<file path="config.mk">
export PLATFORM = ihp-sg13g2
export DESIGN_NAME = fb_rect_fill
export DESIGN_NICKNAME = d
export VERILOG_FILES = /design/src/rtl/screen_pkg.sv /design/src/rtl/fb_addr_gen.sv /design/src/rtl/fb_rect_fill.sv
export SDC_FILE = /design/constraint.sdc
export NUM_CORES = 1
export LEC_CHECK = 0
export ABC_AREA = 1
export BUFFER_PORTS_ARGS = -buffer_cell sg13g2_buf_4
export CAP_MARGIN = 20
export CORE_UTILIZATION = 40
export CTS_CLUSTER_SIZE = 5
export DETAILED_ROUTE_END_ITERATION = 10
export PLACE_DENSITY = 0.61
export SKIP_CTS_REPAIR_TIMING = 1
export SLEW_MARGIN = 20
export SYNTH_ARGS = -nofsm -noshare
export SYNTH_HDL_FRONTEND = slang
export SYNTH_SLANG_ARGS = --single-unit
export TNS_END_PERCENT = 1
</file>
<file path="constraint.sdc">
create_clock -name pixel_clock -period 2.04 [get_ports pixel_clock]
set_clock_uncertainty 0.2 [all_clocks]
set_input_delay 0.306 -clock pixel_clock [delete_from_list [all_inputs] [get_ports pixel_clock]]
set_output_delay 0.306 -clock pixel_clock [all_outputs]
set_load 0.02 [all_outputs]
</file>
<file path="src/rtl/screen_pkg.sv">
// Shared framebuffer geometry, pixel/address types and fill-engine state.
// Also used by the LCD scan-out stage.
package screen_pkg;

    localparam int H_RES  = 640;
    localparam int V_RES  = 480;
    localparam int ADDR_W = 19;
    localparam int PIX_W  = 4;

    typedef logic [PIX_W-1:0]  pix_t;
    typedef logic [ADDR_W-1:0] addr_t;
    typedef logic [9:0]        coord_t;

    typedef struct packed {
        coord_t x;
        coord_t y;
        coord_t w;
        coord_t h;
        pix_t   color;
    } rect_cmd_t;

    typedef enum logic [1:0] {
        IDLE,
        FILL,
        DONE
    } fill_state_t;

    localparam addr_t  H_STEP = addr_t'(H_RES);
    localparam coord_t H_LIM  = coord_t'(H_RES);
    localparam coord_t V_LIM  = coord_t'(V_RES);

    // y*640 + x built from shifts and adds, no multiplier
    function automatic addr_t row_base(input coord_t y, input coord_t x);
        addr_t ya;
        ya = addr_t'(y);
        return (ya << 9) + (ya << 7) + addr_t'(x);
    endfunction

    // Length of a span starting at s clipped to [0, lim-1]
    function automatic coord_t clip_len(input coord_t s, input coord_t len,
                                        input coord_t lim);
        coord_t room;
        if (s >= lim)
            return '0;
        room = lim - s;
        return (len < room) ? len : room;
    endfunction

endpackage

</file>
<file path="src/rtl/fb_addr_gen.sv">
// Raster-order address generator: row/col counters plus running row base.
// o_addr is the registered address of the current write; o_last marks the final pixel.
module fb_addr_gen
    import screen_pkg::*;
(
    input  logic   clk,
    input  logic   rst,
    input  logic   i_load,
    input  addr_t  i_base,
    input  coord_t i_w,
    input  coord_t i_h,
    input  logic   i_step,
    output addr_t  o_addr,
    output logic   o_last
);

    coord_t r_col;
    coord_t r_row;
    coord_t r_w;
    coord_t r_h;
    addr_t  r_row_base;
    addr_t  r_addr;

    logic w_eol;

    assign w_eol  = (r_col == r_w - 10'd1);
    assign o_last = w_eol && (r_row == r_h - 10'd1);
    assign o_addr = r_addr;

    // Load a new rectangle origin, or advance one pixel in raster order
    always_ff @(posedge clk) begin
        if (rst) begin
            r_col      <= '0;
            r_row      <= '0;
            r_w        <= '0;
            r_h        <= '0;
            r_row_base <= '0;
            r_addr     <= '0;
        end else if (i_load) begin
            r_col      <= '0;
            r_row      <= '0;
            r_w        <= i_w;
            r_h        <= i_h;
            r_row_base <= i_base;
            r_addr     <= i_base;
        end else if (i_step) begin
            if (w_eol) begin
                r_col      <= '0;
                r_row      <= r_row + 10'd1;
                r_row_base <= r_row_base + H_STEP;
                r_addr     <= r_row_base + H_STEP;
            end else begin
                r_col  <= r_col + 10'd1;
                r_addr <= r_addr + addr_t'(1);
            end
        end
    end

endmodule

</file>
<file path="src/rtl/fb_rect_fill.sv">
// Rectangle-fill engine: one palette write per clock in raster order, then done.
// Optional clipping to the visible screen when FB_RECT_CLIP_EN is defined.
module fb_rect_fill
    import screen_pkg::*;
(
    input  logic              pixel_clock,
    input  logic              pixel_reset,
    input  logic              cmd_valid,
    output logic              cmd_ready,
    input  logic [9:0]        cmd_x,
    input  logic [9:0]        cmd_y,
    input  logic [9:0]        cmd_w,
    input  logic [9:0]        cmd_h,
    input  logic [PIX_W-1:0]  cmd_color,
    output logic              wr_en,
    output logic [ADDR_W-1:0] wr_addr,
    output logic [PIX_W-1:0]  wr_data,
    output logic              busy,
    output logic              done
);

    fill_state_t r_state;
    logic        r_ready;
    logic        r_busy;
    logic        r_done;
    logic        r_wr_en;
    pix_t        r_color;

    logic   w_go;
    addr_t  w_base;
    coord_t w_w;
    coord_t w_h;
    pix_t   w_color;
    logic   w_last;
    logic   w_empty;

`ifdef FB_RECT_CLIP_EN
    rect_cmd_t r_cmd;
    logic      r_pend;
    logic      w_acc;

    assign w_acc   = (r_state == IDLE) && r_ready && cmd_valid;
    assign w_go    = r_pend;
    assign w_base  = row_base(r_cmd.y, r_cmd.x);
    assign w_w     = clip_len(r_cmd.x, r_cmd.w, H_LIM);
    assign w_h     = clip_len(r_cmd.y, r_cmd.h, V_LIM);
    assign w_color = r_cmd.color;

    // Latch the raw command; clipping is resolved one cycle later
    always_ff @(posedge pixel_clock) begin
        if (pixel_reset) begin
            r_pend <= 1'b0;
            r_cmd  <= '0;
        end else begin
            r_pend <= w_acc;
            if (w_acc)
                r_cmd <= '{x: cmd_x, y: cmd_y, w: cmd_w,
                           h: cmd_h, color: cmd_color};
        end
    end
`else
    assign w_go    = (r_state == IDLE) && r_ready && cmd_valid;
    assign w_base  = row_base(cmd_y, cmd_x);
    assign w_w     = cmd_w;
    assign w_h     = cmd_h;
    assign w_color = cmd_color;
`endif

    assign w_empty = (w_w == '0) || (w_h == '0);

    fb_addr_gen u_addr (
        .clk    (pixel_clock),
        .rst    (pixel_reset),
        .i_load (w_go),
        .i_base (w_base),
        .i_w    (w_w),
        .i_h    (w_h),
        .i_step (r_state == FILL),
        .o_addr (wr_addr),
        .o_last (w_last)
    );

    assign cmd_ready = r_ready;
    assign busy      = r_busy;
    assign done      = r_done;
    assign wr_en     = r_wr_en;
    assign wr_data   = r_color;

    // Control FSM with registered handshake, strobe and status outputs
    always_ff @(posedge pixel_clock) begin
        if (pixel_reset) begin
            r_state <= IDLE;
            r_ready <= 1'b1;
            r_busy  <= 1'b0;
            r_done  <= 1'b0;
            r_wr_en <= 1'b0;
            r_color <= '0;
        end else begin
            unique case (r_state)
                IDLE: begin
`ifdef FB_RECT_CLIP_EN
                    if (w_acc)
                        r_ready <= 1'b0;
`endif
                    if (w_go) begin
                        r_ready <= 1'b0;
                        r_color <= w_color;
                        if (w_empty) begin
                            r_state <= DONE;
                            r_done  <= 1'b1;
                        end else begin
                            r_state <= FILL;
                            r_busy  <= 1'b1;
                            r_wr_en <= 1'b1;
                        end
                    end
                end
                FILL: begin
                    if (w_last) begin
                        r_state <= DONE;
                        r_wr_en <= 1'b0;
                        r_busy  <= 1'b0;
                        r_done  <= 1'b1;
                    end
                end
                DONE: begin
                    r_done  <= 1'b0;
                    r_ready <= 1'b1;
                    r_state <= IDLE;
                end
                default: r_state <= IDLE;
            endcase
        end
    end

endmodule

</file>
==> results.sh, run 1 <==
export IMPL_placed_cell_area_sq_mm=0.0120
export IMPL_antenna_left=0
export IMPL_yosys_warnings=1
export IMPL_die_h_microns=194
export IMPL_setup_viol_count_final=0
export IMPL_hold_violations=0
export IMPL_drt_pass1_iter_count=4
export IMPL_power_per_cell_area_mw_per_mm2=528
export IMPL_finalSetupTns_ns=0
export IMPL_syn_to_final_growth_pct=31.8
export IMPL_die_area_sq_mm=0.0375
export IMPL_diodes=0
export IMPL_drv_fanout=1
export IMPL_syn_area_per_cell_sq_um=13.6
export IMPL_synth_most_common_cell="a21oi_1"
export IMPL_synth_top_area_cell="dfrbpq_1"
export IMPL_num_rows=41
export IMPL_gr_total_overflow=0
export IMPL_gp_congestion=0.513
export IMPL_syn_area_sq_mm=0.0101
export IMPL_synth_simple_gate_area_frac=0.235
export IMPL_wl_per_cell_microns=20.4
export IMPL_fp_dieW_microns=194
export IMPL_nets=1028
export IMPL_hold_path_class="in -> reg"
export IMPL_fin_crit_sh=0.979
export IMPL_grt_max_degree=17
export IMPL_synthDistinctLibCells=33
export IMPL_grt_usage=0.0721
export IMPL_rsz0062_at_grt="yes"
export IMPL_synth_mux_area_frac=0
export IMPL_seq_area_frac_synth=0.424
export IMPL_pin_count=74
export IMPL_dr_first_iter_drc_count=228
export IMPL_cp_arrival_ns=1.97
export IMPL_critPathMaxFanout=5
export IMPL_root_buffer="buf_8"
export IMPL_clk_latency_ns=0.31
export IMPL_ir_worst_vdd_mv=9.78
export IMPL_worst_pin_slew_ns=0.249
export IMPL_worstSetupEndpointType="flip-flop"
export IMPL_start_kind="flip-flop"
export IMPL_yosys_area_top_type_share=0.424
export IMPL_netlist_top_cells_count="94 x a21oi_1, 91 x inv_1, 87 x dfrbpq_1"
export IMPL_drt_total_wl_microns=20200
export IMPL_maxSlewViolCount=0
export IMPL_synth_seq_cells=87
export IMPL_synth_compound_gate_area_share=0.172
export IMPL_cts_sinks=87
export IMPL_synthTopCellsByArea="dfrbpq_1 42%, a21oi_1 8.5%, xnor2_1 6.9%"
export IMPL_vias=5269
export IMPL_critPathRequiredTime_ns=2.01
export IMPL_clk_path_buf_depth=2
export IMPL_synthCells=741
export IMPL_route_detailed_drc=0
export IMPL_synth_comb_area_leader="simple AND/OR/NAND/NOR gates"
export IMPL_drive_gt1_frac=0.137
export IMPL_cts_tree="built"
export IMPL_synthFlopType="dfrbpq_1"
export IMPL_core_area_sq_mm=0.0245
export IMPL_maxCapViolCount=0
export IMPL_io_buffer_count=73
export IMPL_initial_core_util=0.411
export IMPL_fmax_mhz=501
export IMPL_period_needed_ns=2.00
export IMPL_antenna_found_initial=0
export IMPL_final_area_sq_mm=0.0133
export IMPL_status="finished, violations left"
export IMPL_worst_setup_path_type="reg -> reg"
export IMPL_tap_cells=0
export IMPL_clk_pin_slew_ns=0.03
export IMPL_grt_pass1_wl_microns=31900
export IMPL_via_per_inst=5.33
export IMPL_hpwl_microns=16200
export IMPL_synth_xor_area_share=0.0880
export IMPL_cellLeakagePower_nw=779
export IMPL_slew_limit_headroom=0.901
export IMPL_cts_buffers=17
export IMPL_failed_checks="fanout limit"
export IMPL_grt_pass1_vias=5292
export IMPL_htree_levels=4
placed cells by master, fill, tap and decap left out, drive strengths merged, types with 2 or more instances in the layout:
cell | netlist | final
a21o | 5 | 5
a21oi | 94 | 94
a221oi | 7 | 7
a22oi | 2 | 2
and2 | 2 | 2
buf | 30 | 164
dfrbpq | 87 | 87
dlygate4sd3 | 0 | 19
inv | 93 | 102
nand2 | 87 | 87
nand2b | 10 | 10
nand3 | 32 | 32
nand3b | 3 | 3
nand4 | 9 | 9
nor2 | 83 | 83
nor2b | 23 | 23
nor3 | 28 | 28
nor4 | 5 | 5
o21ai | 76 | 76
tiehi | 1 | 87
xnor2 | 48 | 48
xor2 | 13 | 13
through the flow:
| step | worst slack, ns | cells | util | total power, mW | hold WS, ns |
|---|---|---|---|---|---|
| floorplan | 0.00122 | 827 | - | 4.45 | 0.0795 |
| global placement | 0.0456 | 940 | 0.492 | 5.18 | 0.0909 |
| detailed placement | -0.0270 | 940 | 0.492 | 5.23 | 0.0951 |
| CTS | -0.0599 | 966 | 0.525 | 6.99 | -0.0499 |
| global route | -0.201 | 988 | 0.542 | 7.38 | -0.00134 |
| finish | 0.0429 | 988 | 0.542 | 7.00 | 0.0177 |
flip-flops by register name, summed over array words and instances (netlist names):
register and cells:
u_addr.o_addr 19, u_addr.r_row_base 19, u_addr.r_col 10, u_addr.r_h 10
u_addr.r_row 10, u_addr.r_w 10, wr_data 4, r_state 2
cmd_ready 1, done 1, wr_en 1
cells by family (layout without fill, tap and decap cells):
family          Yosys count  after routing
compound gates          184            184
xor+xnor                 61             61
other cells               1             87
simple gates            284            284
flops                    87             87
buf+inv                 124            285
final timing paths:
| path | end | startpoint | cells after the start | slack (ns) |
|---|---|---|---|---|
| worst min-delay path | u_addr.r_w[6] | cmd_w[6] | 3 | 0.02 |
| worst min register to register | u_addr.r_row_base[1] | u_addr.r_row_base[1] | 2 | 0.10 |
| worst max register to register | u_addr.r_row[4] | u_addr.r_w[1] | 15 | 0.04 |
| worst max-delay path | u_addr.r_row[4] | u_addr.r_w[1] | 15 | 0.04 |
layout make-up:
cell class	count	area (sq um)
Sequential cell	87	4270
Clock inverter	9	49.0
Clock buffer	17	749
Timing Repair Buffer	166	2020
Inverter	93	519
Tie cell	87	631
Multi-Input combinational cell	529	5020
Fill cell	1403	11200
power by group:
part	switching, mW	internal, mW
Clock	0.559	1.19
Sequential	0.222	2.88
Combinational	1.18	0.966
Total	1.96	5.04
layer usage:
metal	vias to the layer above	track usage	wire [microns]
Metal5	-	0	7
Metal4	3	0.000237	352
Metal3	79	0.115	8660
Metal2	2282	0.179	11200
Metal1	2905	-	-
critical path, cell delays in order (launching register included):
cell and delay [ns]:
dfrbpq_2 0.18, nor2_2 0.07, nand4_1 0.15, nor2_2 0.09, nand3_1 0.14, nor2b_1 0.12
xnor2_1 0.10, nor3_2 0.09, nor2b_2 0.19, nand2_2 0.08, buf_8 0.09, nor3_2 0.09
nand2_2 0.08, nor2_2 0.07, nor2_1 0.04, nor3_1 0.08
No activity file was read; power rests on OpenSTA's default activity.
==> run 2: changes to the inputs <==
--- a/config.mk
+++ b/config.mk
@@ -11,7 +11,7 @@
 export CORE_UTILIZATION = 40
 export CTS_CLUSTER_SIZE = 5
 export DETAILED_ROUTE_END_ITERATION = 10
-export PLACE_DENSITY = 0.61
+export PLACE_DENSITY = 0.67
 export SKIP_CTS_REPAIR_TIMING = 1
 export SLEW_MARGIN = 20
 export SYNTH_ARGS = -nofsm -noshare
==> results.sh, run 2 (synthesized netlist as in run 1, its figures left out) <==
export IMPL_root_buffer="buf_8"
export IMPL_gr_total_overflow=0
export IMPL_start_kind="flip-flop"
export IMPL_maxCapViolCount=0
export IMPL_drv_fanout=1
export IMPL_metal4RoutedLength_microns=425
export IMPL_drt_pass1_iter_count=4
export IMPL_slew_limit_headroom=0.904
export IMPL_htree_levels=4
export IMPL_final_core_util=0.539
export IMPL_fin_cells=985
export IMPL_grt_max_degree=17
export IMPL_hold_path_class="in -> reg"
export IMPL_intPower_mw=5.04
export IMPL_cp_arrival_ns=2.00
export IMPL_tap_cells=0
export IMPL_failed_checks="fanout limit"
export IMPL_final_area_sq_mm=0.0132
export IMPL_cts_sinks=87
export IMPL_hold_violations=0
export IMPL_die_h_microns=194
export IMPL_via_per_inst=5.30
export IMPL_setup_slack_ns=0.00954
export IMPL_swShare=0.279
export IMPL_antenna_found_initial=0
export IMPL_final_common_cell="inv_1"
export IMPL_pwr_share_seq=0.444
export IMPL_setup_viol_count_final=0
export IMPL_maxSlewViolCount=0
export IMPL_worst_pin_slew_ns=0.241
export IMPL_fmax_mhz=492
export IMPL_pin_count=74
export IMPL_clk_latency_ns=0.30
export IMPL_nets=1025
export IMPL_syn_to_final_growth_pct=31.1
export IMPL_fill_cells=1434
export IMPL_worstSetupEndpointType="flip-flop"
export IMPL_final_cell_mix="100 x inv_1, 93 x a21oi_1, 87 x tiehi, 86 x dfrbpq_1, 85 x nand2_1"
export IMPL_cts_buffers=17
export IMPL_drive_gt1_frac=0.131
export IMPL_worst_setup_path_type="reg -> reg"
export IMPL_antenna_left=0
export IMPL_wl_metal2_microns=10400
export IMPL_status="finished, violations left"
export IMPL_clockPowerShare=0.249
export IMPL_fp_dieW_microns=194
export IMPL_io_buffer_count=73
export IMPL_fin_crit_sh=0.995
export IMPL_critPathMaxFanout=4
export IMPL_cellLeakagePower_nw=778
export IMPL_p_comb_frac=0.307
export IMPL_clk_pin_slew_ns=0.03
export IMPL_ir_worst_vdd_mv=14.6
export IMPL_rsz0062_at_grt="yes"
export IMPL_drt_total_wl_microns=19600
export IMPL_place_inst=938
export IMPL_grt_usage=0.0724
export IMPL_critPathRequiredTime_ns=2.01
export IMPL_power_switching_mw=1.95
export IMPL_vias=5216
export IMPL_dp_worst_setup_slack_ns=-0.0292
export IMPL_core_area_sq_mm=0.0245
export IMPL_period_needed_ns=2.03
export IMPL_num_rows=41
export IMPL_diodes=0
export IMPL_gp_congestion=0.504
export IMPL_grt_pass1_vias=5316
export IMPL_route_detailed_drc=0
export IMPL_power_per_cell_area_mw_per_mm2=530
export IMPL_die_area_sq_mm=0.0375
export IMPL_dr_first_iter_drc_count=219
export IMPL_wl_metal3_microns=8740
export IMPL_cts_tree="built"
export IMPL_placed_cell_area_sq_mm=0.0120
export IMPL_grt_pass1_wl_microns=31600
export IMPL_wl_per_cell_microns=19.9
export IMPL_initial_core_util=0.411
export IMPL_clk_path_buf_depth=2
export IMPL_hpwl_microns=15700
run 2: cell types whose count changed in the layout (fill, tap and decap cells not counted), moves of 2 or more:
cell / previous run / this run
dlygate4sd3_1: 19 / 13
buf_2: 13 / 9
buf_1: 54 / 57
buf_4: 76 / 79
nand2_1: 83 / 85
nand2_2: 4 / 2
run 2: metrics by stage:
step                      TNS (ns)  hold WS, ns  power [mW]
final                            0      0.00606        6.98
after global placement           0       0.0933        5.20
after CTS                        0      -0.0528        6.98
after floorplan                  0       0.0795        4.45
after detailed placement   -0.0292       0.0949        5.22
after global routing         -3.90     -0.00406        7.37
run 2: layout make-up:
cell class                      count  area, sq um  area share
Clock buffer                       17          749      0.0568
Clock inverter                      9         49.0     0.00372
Inverter                           93          513      0.0389
Multi-Input combinational cell    529         5000       0.380
Sequential cell                    87         4260       0.323
Tie cell                           87          631      0.0479
Timing Repair Buffer              163         1970       0.150
run 2: worst paths after layout:
path,start,end,slack (ns),cells past startpoint
setup / recovery,u_addr.r_w[4],wr_en,0.01,16
hold / removal,cmd_w[8],u_addr.r_w[8],0.006,3
setup reg to reg,u_addr.r_w[4],wr_en,0.01,16
hold reg to reg,done,done,0.09,2
run 2: worst max-delay path: stages (launching register included):
cell,delay (ns)
dfrbpq_1,0.17
inv_1,0.05
nand4_1,0.20
nor2_2,0.10
nand3_1,0.13
buf_1,0.11
nor2_2,0.05
xnor2_1,0.09
nand4_1,0.13
nor2b_2,0.13
buf_1,0.10
nand3_1,0.11
nand2_2,0.08
buf_1,0.08
nand3_1,0.07
nand2_1,0.05
a21oi_1,0.07
run 2: power by group through the flow:
stage,logic [mW],clock network (mW),registers (mW)
3_3_place_gp,2.08,0,3.12
6_report,2.15,1.74,3.10
4_1_cts,2.11,1.77,3.10
5_1_grt,2.40,1.83,3.14
2_1_floorplan,1.27,0,3.18
3_5_place_dp,2.10,0,3.12
run 2: per-layer routing:
| metal | share of wire | vias to the layer above | global-route usage |
|---|---|---|---|
| Metal1 | - | 2897 | - |
| Metal2 | 0.53 | 2260 | 0.175 |
| Metal3 | 0.45 | 59 | 0.120 |
| Metal4 | 0.022 | 0 | 0 |
| Metal5 | 0 | - | 0 |
==> run 3: changes to the inputs <==
--- a/config.mk
+++ b/config.mk
@@ -8,9 +8,11 @@
 export ABC_AREA = 1
 export BUFFER_PORTS_ARGS = -buffer_cell sg13g2_buf_4
 export CAP_MARGIN = 20
+export CORE_ASPECT_RATIO = 1.2
 export CORE_UTILIZATION = 40
 export CTS_CLUSTER_SIZE = 5
 export DETAILED_ROUTE_END_ITERATION = 10
+export MAX_ROUTING_LAYER = Metal4
 export PLACE_DENSITY = 0.67
 export SKIP_CTS_REPAIR_TIMING = 1
 export SLEW_MARGIN = 20
==> results.sh, run 3 (synthesized netlist as in run 1, its figures left out) <==
export IMPL_cpPeakStageDelay_ns=0.18
export IMPL_clk_latency_ns=0.30
export IMPL_grt_usage=0.101
export IMPL_final_core_util=0.538
export IMPL_maxSlewViolCount=0
export IMPL_fmax_mhz=476
export IMPL_hpwl_microns=16000
export IMPL_rsz0062_at_grt="yes"
export IMPL_fin_cells=992
export IMPL_critPathRequiredTime_ns=2.01
export IMPL_pin_count=74
export IMPL_setup_viol_count_final=18
export IMPL_status="finished, violations left"
export IMPL_cts_buffers=17
export IMPL_hold_violations=0
export IMPL_vias=5257
export IMPL_die_h_microns=209
export IMPL_tap_cells=0
export IMPL_io_buffer_count=73
export IMPL_drive_gt1_frac=0.128
export IMPL_fin_crit_sh=1.03
export IMPL_fill_cells=1442
export IMPL_setup_slack_ns=-0.0624
export IMPL_clk_pin_slew_ns=0.03
export IMPL_path_cells="nor2_2, nand4_1, nor2_2, nand3_1, xnor2_1, and2_1, nor3_2, nor2b_2, buf_8, nand2_2, buf_8, inv_2, nor2_2, inv_4, buf_8, o21ai_1, a21oi_1"
export IMPL_htree_levels=4
export IMPL_maxCapViolCount=0
export IMPL_failed_checks="fanout limit, setup timing"
export IMPL_gp_congestion=0.623
export IMPL_via_per_inst=5.30
export IMPL_wl_metal2_microns=11000
export IMPL_diodes=0
export IMPL_dr_first_iter_drc_count=203
export IMPL_worstSetupEndpointType="flip-flop"
export IMPL_gr_total_overflow=0
export IMPL_nets=1032
export IMPL_initial_core_util=0.409
export IMPL_route_detailed_drc=0
export IMPL_num_rows=45
export IMPL_fp_dieW_microns=180
export IMPL_slowest_stage="dfrbpq_2"
export IMPL_place_inst=947
export IMPL_cp_arrival_ns=2.07
export IMPL_wl_metal3_microns=8310
export IMPL_worst_setup_path_type="reg -> reg"
export IMPL_grt_max_degree=17
export IMPL_root_buffer="buf_8"
export IMPL_dp_worst_setup_slack_ns=-0.0260
export IMPL_final_common_cell="inv_1"
export IMPL_drt_pass1_iter_count=6
export IMPL_grt_pass1_vias=5259
export IMPL_core_area_sq_mm=0.0246
export IMPL_metal4RoutedLength_microns=493
export IMPL_antenna_found_initial=0
export IMPL_start_kind="flip-flop"
export IMPL_power_per_cell_area_mw_per_mm2=528
export IMPL_critPathMaxFanout=8
export IMPL_drt_total_wl_microns=19800
export IMPL_slew_limit_headroom=0.889
export IMPL_die_area_sq_mm=0.0375
export IMPL_syn_to_final_growth_pct=31.5
export IMPL_final_cell_mix="98 x inv_1, 93 x a21oi_1, 87 x tiehi, 86 x dfrbpq_1, 85 x nand2_1"
export IMPL_cts_sinks=87
export IMPL_wl_per_cell_microns=20.0
export IMPL_worst_pin_slew_ns=0.279
export IMPL_antenna_left=0
export IMPL_hold_path_class="in -> reg"
export IMPL_clk_path_buf_depth=2
export IMPL_cellLeakagePower_nw=779
export IMPL_cts_tree="built"
export IMPL_grt_pass1_wl_microns=31600
export IMPL_drv_fanout=1
export IMPL_period_needed_ns=2.10
export IMPL_ir_worst_vdd_mv=9.27
-- run 3: cell count changes in the layout (fill, tap and decap cells not counted), moves of 2 or more --
cell,previous run,this run
dlygate4sd3_1,13,10
buf_2,9,7
buf_1,57,71
inv_1,100,98
buf_8,6,9
inv_2,1,3
buf_4,79,74
-- run 3: cell type report --
cell class,count,area [sq um],area share
Tie cell,87,631,0.0477
Multi-Input combinational cell,529,5010,0.379
Clock buffer,17,749,0.0567
Timing Repair Buffer,170,2000,0.152
Inverter,93,517,0.0391
Clock inverter,9,49.0,0.00370
Sequential cell,87,4260,0.322
-- run 3: path summary, 6_finish.rpt --
path            startpoint                     to  slack, ns  depth (start not counted)
max          u_addr.r_w[0]  u_addr.r_row_base[10]      -0.06                         17
min               cmd_w[8]          u_addr.r_w[8]      0.007                          3
max reg2reg  u_addr.r_w[0]  u_addr.r_row_base[10]      -0.06                         17
min reg2reg           done                   done       0.10                          2
-- run 3: power by group --
| part | switching (mW) | total (mW) | internal (mW) |
|---|---|---|---|
| logic | 1.20 | 2.16 | 0.969 |
| clock network | 0.541 | 1.73 | 1.19 |
| registers | 0.212 | 3.10 | 2.88 |
-- run 3: worst max-delay path: cells and delay by family, from the launching register on --
family          cells  cell delay (ns)
flops               1             0.18
xor+xnor            1             0.18
compound gates      2             0.14
buf+inv             5             0.35
simple gates        9             0.92
-- run 3: layer usage --
metal,track usage,vias up,share of wire
Metal5,-,-,0
Metal4,0.000120,0,0.025
Metal3,0.111,85,0.42
Metal2,0.190,2248,0.56
Metal1,-,2924,-
-- run 3: through the flow --
step                      hold WS (ns)  instance area, sq um  setup TNS, ns  power, mW
after floorplan                 0.0795                 10700              0       4.45
after global placement          0.0892                 12100              0       5.20
after detailed placement        0.0920                 12100        -0.0845       5.23
after CTS                      -0.0494                 12900          -1.46       6.99
after global routing            0.0102                 13200          -7.28       7.40
final                          0.00713                 13200         -0.663       6.99
